$ cat src/rtl/mlp_pkg.sv
// Shared types and helpers for the MLP datapath stages.
// Build option: DENSE_SATURATE_EN selects clamping instead of wrapping in narrow().
package mlp_pkg;

    localparam int FP_W = 16;
    localparam int FP_F = 8;
    localparam int WIDE_BITS = 64;

    typedef logic signed [FP_W-1:0] fp_t;
    typedef logic signed [WIDE_BITS-1:0] wide_t;

    typedef enum logic [1:0] {
        IDLE,
        LOAD,
        ACCUM,
        FINISH
    } state_t;

    // Accumulator width that cannot overflow over n full-width products.
    function automatic int acc_bits(input int total, input int n);
        return 2 * total + $clog2(n) + 1;
    endfunction

    // Narrow a sign-extended value to 'bits' wide; the caller keeps the low bits.
    function automatic wide_t narrow(input wide_t v, input int bits);
`ifdef DENSE_SATURATE_EN
        wide_t hi;
        wide_t lo;
        hi = (wide_t'(1) <<< (bits - 1)) - wide_t'(1);
        lo = -hi - wide_t'(1);
        if (v > hi) begin
            return hi;
        end else if (v < lo) begin
            return lo;
        end else begin
            return v;
        end
`else
        return (v <<< (WIDE_BITS - bits)) >>> (WIDE_BITS - bits);
`endif
    endfunction

endpackage

$ cat src/rtl/mac_unit.sv
// Signed multiply-accumulate lane; clear preloads the bias at output scale.
module mac_unit
    import mlp_pkg::*;
#(
    parameter int TOTAL = 16,
    parameter int FRAC  = 8,
    parameter int ACC   = 35
) (
    input  logic                    clk,
    input  logic                    reset,
    input  logic                    clear,
    input  logic                    en,
    input  logic signed [TOTAL-1:0] bias,
    input  logic signed [TOTAL-1:0] a,
    input  logic signed [TOTAL-1:0] b,
    output logic signed [ACC-1:0]   acc_out
);

    logic signed [2*TOTAL-1:0] prod;
    logic signed [ACC-1:0]     bias_ext;
    logic signed [ACC-1:0]     prod_ext;

    assign prod     = a * b;
    assign bias_ext = {{(ACC-TOTAL){bias[TOTAL-1]}}, bias};
    assign prod_ext = {{(ACC-2*TOTAL){prod[2*TOTAL-1]}}, prod};

    always_ff @(posedge clk) begin
        if (reset) begin
            acc_out <= '0;
        end else if (clear) begin
            acc_out <= bias_ext <<< FRAC;
        end else if (en) begin
            acc_out <= acc_out + prod_ext;
        end
    end

endmodule

$ cat src/rtl/dense_layer.sv
// Fully connected layer: one output per class from streamed activations/weights.
// Build option: DENSE_SATURATE_EN clamps outputs instead of wrapping.
module dense_layer
    import mlp_pkg::*;
#(
    parameter int NUM_INPUTS    = 784,
    parameter int NUM_CLASSES   = 4,
    parameter int FP_TOTAL_BITS = FP_W,
    parameter int FP_FRAC_BITS  = FP_F
) (
    input  logic                            clk,
    input  logic                            reset,
    input  logic                            start,
    input  logic signed [FP_TOTAL_BITS-1:0] bias [NUM_CLASSES],
    output logic [$clog2(NUM_INPUTS)-1:0]   rd_addr,
    output logic                            rd_en,
    input  logic signed [FP_TOTAL_BITS-1:0] x_data,
    input  logic signed [FP_TOTAL_BITS-1:0] w_data [NUM_CLASSES],
    output logic                            busy,
    output logic                            done,
    output logic signed [FP_TOTAL_BITS-1:0] layer_out [NUM_CLASSES]
);

    localparam int AW       = $clog2(NUM_INPUTS);
    localparam int ACC_BITS = acc_bits(FP_TOTAL_BITS, NUM_INPUTS);
    localparam logic [AW-1:0] LAST = AW'(NUM_INPUTS - 1);

    state_t state;
    state_t next;
    logic [AW-1:0] cnt;

    logic signed [ACC_BITS-1:0]      acc     [NUM_CLASSES];
    logic signed [ACC_BITS-1:0]      shifted [NUM_CLASSES];
    logic signed [FP_TOTAL_BITS-1:0] res     [NUM_CLASSES];

    always_comb begin
        next = state;
        case (state)
            IDLE:    if (start) next = LOAD;
            LOAD:    next = ACCUM;
            ACCUM:   if (cnt == LAST) next = FINISH;
            FINISH:  next = IDLE;
            default: next = IDLE;
        endcase
    end

    always_ff @(posedge clk) begin
        if (reset) begin
            state   <= IDLE;
            cnt     <= '0;
            rd_addr <= '0;
            rd_en   <= 1'b0;
            busy    <= 1'b0;
            done    <= 1'b0;
        end else begin
            state <= next;
            busy  <= (next != IDLE);
            done  <= (state == FINISH);
            cnt   <= (state == ACCUM) ? cnt + 1'b1 : '0;
            // Addresses run one cycle ahead of the data they return.
            if (state == IDLE && start) begin
                rd_en   <= 1'b1;
                rd_addr <= '0;
            end else if (rd_en) begin
                if (rd_addr == LAST) begin
                    rd_en <= 1'b0;
                end else begin
                    rd_addr <= rd_addr + 1'b1;
                end
            end
        end
    end

    for (genvar j = 0; j < NUM_CLASSES; j++) begin : g_mac
        mac_unit #(
            .TOTAL (FP_TOTAL_BITS),
            .FRAC  (FP_FRAC_BITS),
            .ACC   (ACC_BITS)
        ) u_mac (
            .clk     (clk),
            .reset   (reset),
            .clear   (state == LOAD),
            .en      (state == ACCUM),
            .bias    (bias[j]),
            .a       (x_data),
            .b       (w_data[j]),
            .acc_out (acc[j])
        );

        assign shifted[j] = acc[j] >>> FP_FRAC_BITS;
        assign res[j] = FP_TOTAL_BITS'(narrow(wide_t'(shifted[j]), FP_TOTAL_BITS));
    end

    always_ff @(posedge clk) begin
        if (reset) begin
            for (int j = 0; j < NUM_CLASSES; j++) begin
                layer_out[j] <= '0;
            end
        end else if (state == FINISH) begin
            for (int j = 0; j < NUM_CLASSES; j++) begin
                layer_out[j] <= res[j];
            end
        end
    end

endmodule

$ cat config.mk
export PLATFORM = asap7
export DESIGN_NAME = dense_layer
export DESIGN_NICKNAME = d
export VERILOG_FILES = /design/src/rtl/mlp_pkg.sv /design/src/rtl/mac_unit.sv /design/src/rtl/dense_layer.sv
export SDC_FILE = /design/constraint.sdc
export NUM_CORES = 2
export LEC_CHECK = 0
export ABC_CLOCK_PERIOD_IN_PS = 947
export BUFFER_PORTS_ARGS = -buffer_cell BUFx2_ASAP7_75t_R
export CORE_MARGIN = 0.75
export CORE_UTILIZATION = 50
export CORNER = TC
export DETAILED_ROUTE_END_ITERATION = 8
export PLACE_DENSITY = 0.71
export SLEW_MARGIN = 40
export SYNTH_ARGS = -nofsm -noshare
export SYNTH_HDL_FRONTEND = slang
export SYNTH_HIERARCHICAL = 1
export SYNTH_MINIMUM_KEEP_SIZE = 0
export SYNTH_SLANG_ARGS = --single-unit
$ cat constraint.sdc
# times in ps, capacitances in fF
create_clock -name clk -period 947 [get_ports clk]
set_clock_uncertainty 5 [all_clocks]
set_input_delay 0 -clock clk [delete_from_list [all_inputs] [get_ports clk]]
set_output_delay 0 -clock clk [all_outputs]
set_load 10 [all_outputs]
$ cat asap7_excerpts/config.mk
# Some lines of asap7/config.mk
# A value set with ?= is a default, which the design's own settings replace.
export DONT_USE_CELLS          = *x1p*_ASAP7* *xp*_ASAP7*
export DONT_USE_CELLS          += SDF* ICG*
export IO_PLACER_H             ?= M4
export IO_PLACER_V             ?= M5
export MIN_ROUTING_LAYER       ?= M2
export MIN_CLK_ROUTING_LAYER   ?= M4
export MAX_ROUTING_LAYER       ?= M7
$ cat asap7_excerpts/tech.lef
# Some lines of asap7/lef/asap7_tech_1x_201209.lef
LAYER M2
  TYPE ROUTING ;
  DIRECTION HORIZONTAL ;
  WIDTH 0.018 ;
  PITCH 0.045 0.036 ;
END M2
LAYER M3
  TYPE ROUTING ;
  DIRECTION VERTICAL ;
  PITCH 0.036 ;
  WIDTH 0.018 ;
END M3
LAYER M4
  TYPE ROUTING ;
  DIRECTION HORIZONTAL ;
  PITCH 0.048 ;
  WIDTH 0.024 ;
END M4
LAYER M5
  TYPE ROUTING ;
  DIRECTION VERTICAL ;
  PITCH 0.048 ;
  WIDTH 0.024 ;
END M5
LAYER M6
  TYPE ROUTING ;
  DIRECTION HORIZONTAL ;
  PITCH 0.064 ;
  WIDTH 0.032 ;
END M6
LAYER M7
  TYPE ROUTING ;
  DIRECTION VERTICAL ;
  PITCH 0.064 ;
  WIDTH 0.032 ;
  TYPE ROUTING ;
  DIRECTION VERTICAL ;
END M7
# Some lines of asap7/lef/asap7sc7p5t_28_R_1x_220121a.lef
SITE asap7sc7p5t
  CLASS CORE ;
  SIZE 0.054 BY 0.270 ;
END asap7sc7p5t
$ cat asap7_excerpts/setRC.tcl
# Some lines of asap7/setRC.tcl
# kohm/um and fF/um, for estimates until the routed wires are extracted.
set_layer_rc -layer M2 -resistance 4.62311E-02 -capacitance 1.84542E-01
set_layer_rc -layer M3 -resistance 3.63251E-02 -capacitance 1.53955E-01
set_layer_rc -layer M4 -resistance 2.03083E-02 -capacitance 1.89434E-01
set_layer_rc -layer M5 -resistance 1.93005E-02 -capacitance 1.71593E-01
set_layer_rc -layer M6 -resistance 1.18619E-02 -capacitance 1.76146E-01
set_layer_rc -layer M7 -resistance 1.25311E-02 -capacitance 1.47030E-01
set_wire_rc -signal -resistance 3.23151E-02 -capacitance 1.73323E-01
set_wire_rc -clock -resistance 5.13971E-02 -capacitance 1.44549E-01
$ cat asap7_excerpts/cells.lib
/* Excerpt of the cell library that the flow read, with its values unchanged. It holds, for a
   selection of cell families, the type with the most total area after synthesis. It also covers
   part of the worst setup path after synthesis. Some of that path's arcs have their delay table, in
   full. Of an arc's conditions, only those that set its delay on the path are kept. Further tables
   are examples, with their first few index points only. All files have the units and conditions of
   the first. Other cells, attributes and tables are omitted. */
/* asap7/lib/NLDM/asap7sc7p5t_INVBUF_RVT_TT_nldm_220122.lib.gz */
library (asap7sc7p5t_INVBUF_RVT_TT_nldm_211120) {
  delay_model : table_lookup;
  capacitive_load_unit (1,ff);
  leakage_power_unit : "1pW";
  time_unit : "1ps";
  voltage_unit : "1V";
  nom_temperature : 25;
  nom_voltage : 0.7;
  operating_conditions (PVT_0P7V_25C) {
    process : 1;
    temperature : 25;
    voltage : 0.7;
  }
  power_lut_template (power_template_7x7_x1) {
    variable_1 : input_transition_time;
    variable_2 : total_output_net_capacitance;
  }
  cell (INVx1_ASAP7_75t_R) {
    area : 0.04374;
    leakage_power () {
      value : 51.1588;
    }
    pin (Y) {
      direction : output;
      function : "!A";
      internal_power () {
        related_pin : "A";
        rise_power (power_template_7x7_x1) {
          index_1 ("5, 10, 20");
          index_2 ("0.72, 1.44, 2.88");
          values ( \
            "0.121576, 0.124757, 0.126906", \
            "0.116237, 0.119238, 0.120157", \
            "0.114365, 0.116262, 0.120033" \
          );
        }
      }
    }
    pin (A) {
      direction : input;
      capacitance : 0.619928;
      rise_capacitance : 0.619928;
      fall_capacitance : 0.619647;
    }
  }
}
/* asap7/lib/NLDM/asap7sc7p5t_SIMPLE_RVT_TT_nldm_211120.lib.gz */
library (asap7sc7p5t_SIMPLE_RVT_TT_nldm_211120) {
  lu_table_template (delay_template_7x7_x1) {
    variable_1 : input_net_transition;
    variable_2 : total_output_net_capacitance;
  }
  power_lut_template (power_template_7x7_x1) {
    variable_1 : input_transition_time;
    variable_2 : total_output_net_capacitance;
  }
  cell (AND2x2_ASAP7_75t_R) {
    area : 0.08748;
    leakage_power () {
      value : 149.786;
    }
    pin (Y) {
      direction : output;
      function : "(A * B)";
    }
    pin (A) {
      direction : input;
      capacitance : 0.483326;
      rise_capacitance : 0.483326;
      fall_capacitance : 0.470103;
    }
    pin (B) {
      direction : input;
      capacitance : 0.526322;
      rise_capacitance : 0.526025;
      fall_capacitance : 0.526322;
    }
  }
  cell (AND3x1_ASAP7_75t_R) {
    area : 0.08748;
    pin (Y) {
      direction : output;
      function : "(A * B * C)";
      timing () {
        related_pin : "B";
        timing_sense : positive_unate;
        timing_type : combinational;
        cell_rise (delay_template_7x7_x1) {
          index_1 ("5, 10, 20, 40, 80, 160, 320");
          index_2 ("0.72, 1.44, 2.88, 5.76, 11.52, 23.04, 46.08");
          values ( \
            "22.9573, 26.7061, 33.1734, 44.982, 67.8443, 113.285, 204.001", \
            "24.1001, 27.8392, 34.2918, 46.1185, 68.9829, 114.424, 205.138", \
            "26.3619, 30.0796, 36.5231, 48.3377, 71.2109, 116.645, 207.375", \
            "30.2558, 34.1009, 40.6426, 52.5282, 75.4107, 120.863, 211.598", \
            "36.0929, 39.9638, 46.6283, 58.6928, 81.8073, 127.282, 218.033", \
            "44.0733, 48.1499, 54.9234, 67.0659, 90.2441, 136.11, 226.82", \
            "55.2132, 59.7234, 66.812, 79.244, 102.313, 148.075, 239.221" \
          );
        }
      }
    }
    pin (A) {
      direction : input;
      capacitance : 0.589755;
      rise_capacitance : 0.589102;
      fall_capacitance : 0.589755;
    }
    pin (B) {
      direction : input;
      capacitance : 0.553015;
      rise_capacitance : 0.553015;
      fall_capacitance : 0.541101;
    }
    pin (C) {
      direction : input;
      capacitance : 0.55229;
      rise_capacitance : 0.55229;
      fall_capacitance : 0.539277;
    }
  }
  cell (FAx1_ASAP7_75t_R) {
    area : 0.20412;
    leakage_power () {
      value : 212.189;
    }
    pin (CON) {
      direction : output;
      function : "(!A * !B) + (!A * !CI) + (!B * !CI)";
      internal_power () {
        related_pin : "CI";
        when : "(!A * B)";
        rise_power (power_template_7x7_x1) {
          index_1 ("5, 10");
          index_2 ("0.72, 1.44");
          values ( \
            "0.210659, 0.211477", \
            "0.209169, 0.209889" \
          );
        }
      }
    }
    pin (SN) {
      direction : output;
      function : "(A * B * !CI) + (A * !B * CI) + (!A * B * CI) + (!A * !B * !CI)";
    }
    pin (A) {
      direction : input;
      capacitance : 1.82696;
      rise_capacitance : 1.82329;
      fall_capacitance : 1.82696;
    }
    pin (B) {
      direction : input;
      capacitance : 1.99671;
      rise_capacitance : 1.99586;
      fall_capacitance : 1.99671;
    }
    pin (CI) {
      direction : input;
      capacitance : 1.49446;
      rise_capacitance : 1.4923;
      fall_capacitance : 1.49446;
    }
  }
  cell (XNOR2x2_ASAP7_75t_R) {
    area : 0.16038;
    pin (Y) {
      direction : output;
      function : "(A * B) + (!A * !B)";
      timing () {
        related_pin : "B";
        timing_sense : positive_unate;
        timing_type : combinational;
        when : "A";
        cell_fall (delay_template_7x7_x1) {
          index_1 ("5, 10, 20, 40, 80, 160, 320");
          index_2 ("1.44, 2.88, 5.76, 11.52, 23.04, 46.08, 92.16");
          values ( \
            "26.1563, 29.7694, 35.6911, 45.9538, 65.1017, 102.7, 177.614", \
            "27.3931, 31.0147, 36.94, 47.2058, 66.3788, 103.943, 178.87", \
            "29.8218, 33.4497, 39.3716, 49.6352, 68.7913, 106.388, 181.294", \
            "34.4441, 38.0622, 43.961, 54.2293, 73.3185, 110.863, 185.761", \
            "41.6294, 45.4494, 51.6043, 62.0786, 81.3688, 118.93, 193.802", \
            "51.9193, 56.0497, 62.5573, 73.341, 92.7673, 130.675, 205.376", \
            "66.5433, 71.142, 78.1901, 89.4721, 109.164, 146.866, 221.877" \
          );
        }
      }
      timing () {
        related_pin : "B";
        timing_sense : negative_unate;
        timing_type : combinational;
        when : "!A";
        cell_fall (delay_template_7x7_x1) {
          index_1 ("5, 10, 20, 40, 80, 160, 320");
          index_2 ("1.44, 2.88, 5.76, 11.52, 23.04, 46.08, 92.16");
          values ( \
            "34.1295, 37.7838, 43.7251, 54.0229, 73.1925, 110.789, 185.707", \
            "35.6131, 39.2336, 45.1802, 55.4651, 74.6497, 112.252, 187.178", \
            "38.2382, 41.883, 47.8217, 58.1077, 77.2829, 114.908, 189.825", \
            "42.1618, 45.8018, 51.7357, 62.0223, 81.1895, 118.785, 193.701", \
            "47.7911, 51.4048, 57.3205, 67.564, 86.7248, 124.338, 199.27", \
            "55.7011, 59.3283, 65.2642, 75.5284, 94.6766, 132.29, 207.137", \
            "66.5066, 70.1011, 76.0546, 86.3914, 105.582, 143.169, 218.006" \
          );
        }
      }
    }
    pin (A) {
      direction : input;
      capacitance : 0.972655;
      rise_capacitance : 0.968393;
      fall_capacitance : 0.972655;
    }
    pin (B) {
      direction : input;
      capacitance : 0.940348;
      rise_capacitance : 0.940348;
      fall_capacitance : 0.83577;
    }
  }
}
======== Word level (Yosys, flattened, before mapping) ========
Cells that the tools add are included.
word-level totals
  output and inout port bits .............. 77
  logic and storage cells ................. 57
  register bits ........................... 261
operators by class
  mux-type cells .......................... 14
  reduce and logical (&&, ||, !) cells .... 8
  add/sub/neg operators ................... 6
  bitwise operators ....................... 2
  equal/unequal tests ..................... 5
  multipliers ............................. 4
operators with widths
  kind                   count
  $mux 43                8
  $add 43x32->43         4
  $mul 16x16->32         4
  $add 10x1->10 const B  2
  $eq 10x10->1 const B   2
  $pmux 2 s4             1
  $reduce_or 2->1        3
  $eq 2x2->1 const B     2
  $mux 2                 2
  $reduce_bool 2->1      2
  $mux 1                 3
  $eq 2x1->1 const B     1
  $logic_not 2->1        1
  $not 1->1              2
  $reduce_and 2->1       1
  $logic_and 1x1->1      1

======== Logic depth before layout (Yosys ltp) ========
  depth after elaboration ................. 4
  gate-level depth with buffers ........... 26
  gate-level depth less buffers ........... 24

======== Hierarchy ========
The synthesis kept the hierarchy.
by module, submodules not included
  module                         cells each  area an instance (um^2)  instances
  mac_unit (g_mac[0].u_mac ...)  2,026       218.321                  3
  mac_unit (g_mac[3].u_mac)      2,034       219.079                  1
  dense_layer                    403         51.978                   1

======== Least setup slack after synthesis ========
Ideal clock, no wire load.
  kind .................................... in2reg
  from .................................... input port w_data[49] in the netlist's numbering
  to ...................................... register g_mac[0].u_mac.acc_out[39]
  arrival ................................. 961.7 ps
  library setup time ...................... 21.4 ps
  required time ........................... 920.6 ps
  stages .................................. 25
  setup slack ............................. -41.0 ps
  path through ............................ BUFx2 -> XNOR2x2 -> XNOR2x2 -> AND2x2 -> BUFx2 -> AO21x1 -> AO21x1 -> AND2x2 -> FAx1 -> NAND2x1 -> AO211x2 -> BUFx2 -> OA21x2 -> FAx1 -> XNOR2x2 -> INVx1 -> AND2x2 -> AND3x1 -> AND3x1 -> AND2x2 -> AO221x1 -> AOI21x1 -> OA21x2 -> XNOR2x2 -> OAI21x1
on the way
  cells in the longest elaborated chain, start to end .. 4
ends and longest elaborated chain
  item                  RTL line           text
  from (decl)           dense_layer.sv:18  input logic signed [FP_TOTAL_BITS-1:0] w_data [NUM_CLASSES],
  $mul 16x16->32        mac_unit.sv:23     assign prod = a * b;
  $add 43x32->43        mac_unit.sv:33     acc_out <= acc_out + prod_ext;
  $mux 43               mac_unit.sv:32     end else if (en) begin
  $mux 43               mac_unit.sv:30     end else if (clear) begin
  to (signal assigned)  mac_unit.sv:31     acc_out <= bias_ext <<< FRAC;
  to (signal assigned)  mac_unit.sv:33
  to (decl)             mac_unit.sv:16     output logic signed [ACC-1:0] acc_out
Every way passes these cells. The select of a mux whose other input is x is not followed.
A chain may end at the register's enable or synchronous reset.

======== Worst setup path after layout ========
  from .................................... input port x_data[0]
  to ...................................... register g_mac[3].u_mac.acc_out[22]
on the way
  cells in the longest elaborated chain, start to end .. 4
ends and longest elaborated chain
  item                  RTL line           text
  from (decl)           dense_layer.sv:17  input logic signed [FP_TOTAL_BITS-1:0] x_data,
  $mul 16x16->32        mac_unit.sv:23
  $add 43x32->43        mac_unit.sv:33
  $mux 43               mac_unit.sv:32
  $mux 43               mac_unit.sv:30
  to (signal assigned)  mac_unit.sv:31
  to (signal assigned)  mac_unit.sv:33
  to (decl)             mac_unit.sv:16
Every way passes these cells. The select of a mux whose other input is x is not followed.

======== Cells and area after synthesis, for the excerpt's cell types ========
cells by type
  library cell      count  area of all instances (um^2)
  FAx1              1,212  247.393
  INVx1             2,288  100.077
  AND2x2            1,030  90.104
  XNOR2x2           462    74.096
  AND3x1            164    14.347
  other types (40)  3,359  400.002
  total             8,515  926.020

======== Cell delays on the worst setup path before layout ========
Ideal clock, no wire load.
start of the path
  kind .................................... in2reg
  input arrival ........................... 0.0 ps
arc by arc
  library cell   timing arc  edges         input transition (ps)  fanout  load capacitance (fF)  cell delay (ps)  output arrival (ps)
  BUFx2          A -> Y      fall -> fall  0.0                    10      6.15                   25.7             25.7
  XNOR2x2        A -> Y      fall -> rise  24.9                   2       1.96                   35.0             60.7
  XNOR2x2        B -> Y      rise -> fall  15.0                   1       0.53                   34.6             95.4
  AND2x2         B -> Y      fall -> fall  9.0                    2       1.10                   19.6             115.0
  BUFx2          A -> Y      fall -> fall  9.1                    10      8.70                   33.1             148.1
  AO21x1         B -> Y      fall -> fall  33.2                   1       0.57                   26.8             175.0
  AO21x1         A2 -> Y     fall -> fall  9.4                    1       0.53                   19.3             194.3
  AND2x2         B -> Y      fall -> fall  9.0                    7       13.47                  41.7             236.0
  FAx1           CI -> CON   fall -> rise  49.3                   8       12.50                  125.5            361.4
  FAx1           CON -> SN   rise -> fall  231.8                  5       7.41                   99.5             460.9
  NAND2x1        A -> Y      fall -> rise  144.8                  4       2.91                   57.6             518.5
  AO211x2        C -> Y      rise -> rise  62.9                   5       2.72                   40.9             559.3
  (+2 left out)  --          --            --                     --      --                     --               --
  FAx1           A -> SN     rise -> rise  15.6                   3       2.58                   70.9             693.8
  XNOR2x2        B -> Y      rise -> fall  87.5                   3       2.65                   51.6             745.3
  INVx1          A -> Y      fall -> rise  17.1                   1       0.48                   9.6              755.0
  AND2x2         A -> Y      rise -> rise  10.0                   4       2.08                   22.4             777.4
  AND3x1         A -> Y      rise -> rise  14.6                   3       1.53                   28.7             806.1
  AND3x1         B -> Y      rise -> rise  19.7                   3       1.65                   30.9             837.0
  AND2x2         B -> Y      rise -> rise  20.6                   1       0.52                   22.0             859.0
  AO221x1        B1 -> Y     rise -> rise  8.1                    1       1.13                   26.1             885.1
  AOI21x1        B -> Y      rise -> fall  17.0                   2       1.42                   12.3             897.4
  OA21x2         A2 -> Y     fall -> fall  21.0                   1       0.84                   27.1             924.5
  XNOR2x2        B -> Y      fall -> fall  9.4                    1       0.95                   26.0             950.5
  OAI21x1        A2 -> Y     fall -> rise  10.4                   1       0.56                   11.1             961.7
at the end point
  arrival ................................. 961.7 ps
  required time ........................... 920.6 ps
  setup slack ............................. -41.0 ps

==> flow_summary.rst <==
.. list-table::
   :header-rows: 1

   * - Metric
     - Value
   * - Initial DRT Pass Iterations
     - 4
   * - Sum of negative setup slack
     - 0 ps
   * - Horizontal die dimension
     - 36.4 um
   * - I/O pin count
     - 224
   * - Final HPWL DP
     - 11500 um
   * - Largest buffer count on any clock path
     - 2
   * - Upper clock frequency limit
     - 1210 MHz
   * - Cell area after synthesis
     - 608 um2
   * - Worst r2r dst
     - g_mac[0].u_mac/acc_out[11]
   * - Post CTS Setup Buffer Count
     - 0
   * - Category of the worst setup path capture point
     - flop
   * - Die area
     - 1320 um2
   * - Vias per std cell
     - 6.90
   * - Average detailed-routed wire length per instance
     - 2.22 um
   * - Total count of hold-check failures in the final report
     - 0
   * - Worst setup SP type
     - input pin
   * - CP endpoint
     - g_mac[3].u_mac/acc_out[22]
   * - Clock sink total
     - 185
   * - Gp weighted congestion
     - 0.609
   * - Final setup fails
     - 0
   * - Count of cells resized by post-cts repair
     - 0
   * - Biggest cell delay along the critical path
     - 84 ps
   * - HP Class
     - in -> reg
   * - Worst hold path startpoint
     - bias[34]
   * - Starting utilization of the core area
     - 0.505
   * - Worst path setup slack after routing
     - 119 ps
   * - Post-detailed-route DRC marker count
     - 0
   * - Post-CTS clock slew at the launch and capture registers of the worst setup and hold paths
     - 15 ps
   * - Num rows
     - 128
   * - Number of cells on the critical path
     - 26
   * - FF-to-FF setup slack
     - 130 ps
   * - Transition time of the tightest slew-check pin
     - 186 ps
   * - RSZ-0062 raised after global routing
     - false
   * - Vias in the first global route
     - 42047
   * - Placeable core region
     - 1200 um2
   * - Detailed-route via count
     - 43456
   * - Count of antenna-violating nets left after detailed routing
     - 0
   * - Die Y
     - 36.4 um
   * - DR iter-0 viols
     - 1038
   * - Pin count of the biggest net entering global routing
     - 69
   * - Per-instance average area after synthesis
     - 0.107 um2
   * - Data arrival time at the worst-slack endpoint
     - 899 ps
   * - Layout cell share with drive strength beyond 1
     - 0.394
   * - Period utilisation layout
     - 0.874
   * - Routed Wire Length
     - 14000 um
   * - Startpoint of the lowest-slack register-to-register path
     - g_mac[0].u_mac/acc_out[3]
   * - Crit path max-delay family
     - adder cells
   * - Crit path buf inv count
     - 10
   * - Worst slack on hold paths
     - 6.47 ps
   * - Port Buffer Count
     - 223
   * - Post-route minimum period
     - 828 ps
   * - First-pass GRT wire length
     - 22200 um
   * - Max Transition Viols Final
     - 0
   * - Total number of yosys warnings
     - 36
   * - Required @ worst endpoint
     - 1018 ps
   * - Clock tree from TritonCTS
     - done
   * - Fillcell total
     - 6429
   * - Number of maximum-capacitance violations
     - 0
   * - Result of the run
     - finished clean
   * - Maximum fanout along the worst path
     - 32
   * - CTS root buffer
     - BUFx8
   * - Global Route Usage Sum
     - 0.133
   * - Antenna diode instance count
     - 0
   * - Cells after Synth
     - 5670
   * - Signed area change from the synthesized netlist to the final layout
     - 6.66%
   * - Slowest cell on the critical path
     - FAx1
   * - Number of buffers created by CTS
     - 17
   * - Worst-Skew Late Latency
     - 94 ps
   * - Critical Path Start
     - x_data[0]
   * - Pre-CTS setup slack
     - 54.5 ps
   * - Number of H-tree levels
     - 4
   * - R2r worst-path depth
     - 24
   * - Synthesized net count
     - 6645
   * - Net total in the final layout
     - 6940
   * - Normalized max-slew margin
     - 0.420
   * - Overall overflow remaining after global route
     - 0
   * - Crit Path Class
     - in -> reg
worst min-delay path by stage:
stage	to	slack, ps	depth (start not counted)
6_report	g_mac[1].u_mac/acc_out[10]	6	7
4_1_cts	g_mac[1].u_mac/acc_out[12]	0.03	6
2_1_floorplan	rd_en	-10	1
3_5_place_dp	g_mac[2].u_mac/acc_out[19]	22	3
5_1_grt	g_mac[1].u_mac/acc_out[12]	0.4	6
3_3_place_gp	g_mac[2].u_mac/acc_out[19]	22	3
through the flow:
step | instance area [um2] | utilization | std cells
after CTS | 648 | 0.538 | 6297
after global placement | 617 | 0.513 | 5966
after floorplan | 608 | - | 5670
final | 648 | 0.538 | 6299
after detailed placement | 618 | 0.513 | 5968
after global routing | 648 | 0.538 | 6299
layout by cell type, fill, tap and decap left out, types with 34 or more instances in the layout:
cell type  count
NAND2x1      400
NOR2x1       192
OA211x2      142
XOR2x2       160
AND3x1       109
OAI21x1       34
MAJx2        119
OR3x1         86
XNOR2x2      263
FAx1         828
BUFx3         61
AND2x2       792
DFFHQNx1     185
OA21x2       127
INVx1       1571
OR2x2         79
AO21x1       101
BUFx2        519
area by class of cell:
cell class,count,area (um2),share of cell area
flip-flops and latches,185,53.9,0.0832
repair buffers,603,46.9,0.0724
clock inverters,13,2.73,0.00421
clock buffers,19,5.86,0.00904
well taps,321,9.36,0.0144
inverters,1574,68.9,0.106
multi-input cells,3584,460,0.710
state kept, by name, indices dropped and copies added, names as in the netlist:
name                 cells
layer_out               64
state                    2
g_mac.u_mac/acc_out     96
done                     1
rd_en                    1
busy                     1
cnt                     10
rd_addr                 10
metal layers:
layer / track usage / up-vias / wire length (um)
M7: 0 / - / 0
M6: 0 / 0 / 18
M5: 0.0215 / 10 / 297
M4: 0.0376 / 233 / 1890
M3: 0.271 / 2983 / 7030
M2: 0.316 / 25052 / 4770
M1: - / 15178 / -
worst min-delay path: stages:
cell and delay (ps):
BUFx2 15, BUFx2 18, BUFx2 18, NAND2x1 10, BUFx2 18, OA211x2 22, NOR2x1 8
timing repair:
item / CTS / global route
endpoints found under the setup margin: 0 / 0
hold endpoints to repair: 80 / 0
hold buffers: 297 / 0
Power is not shown: default switching activity piles up to over one toggle a cycle in this logic, so the estimate is an artifact.
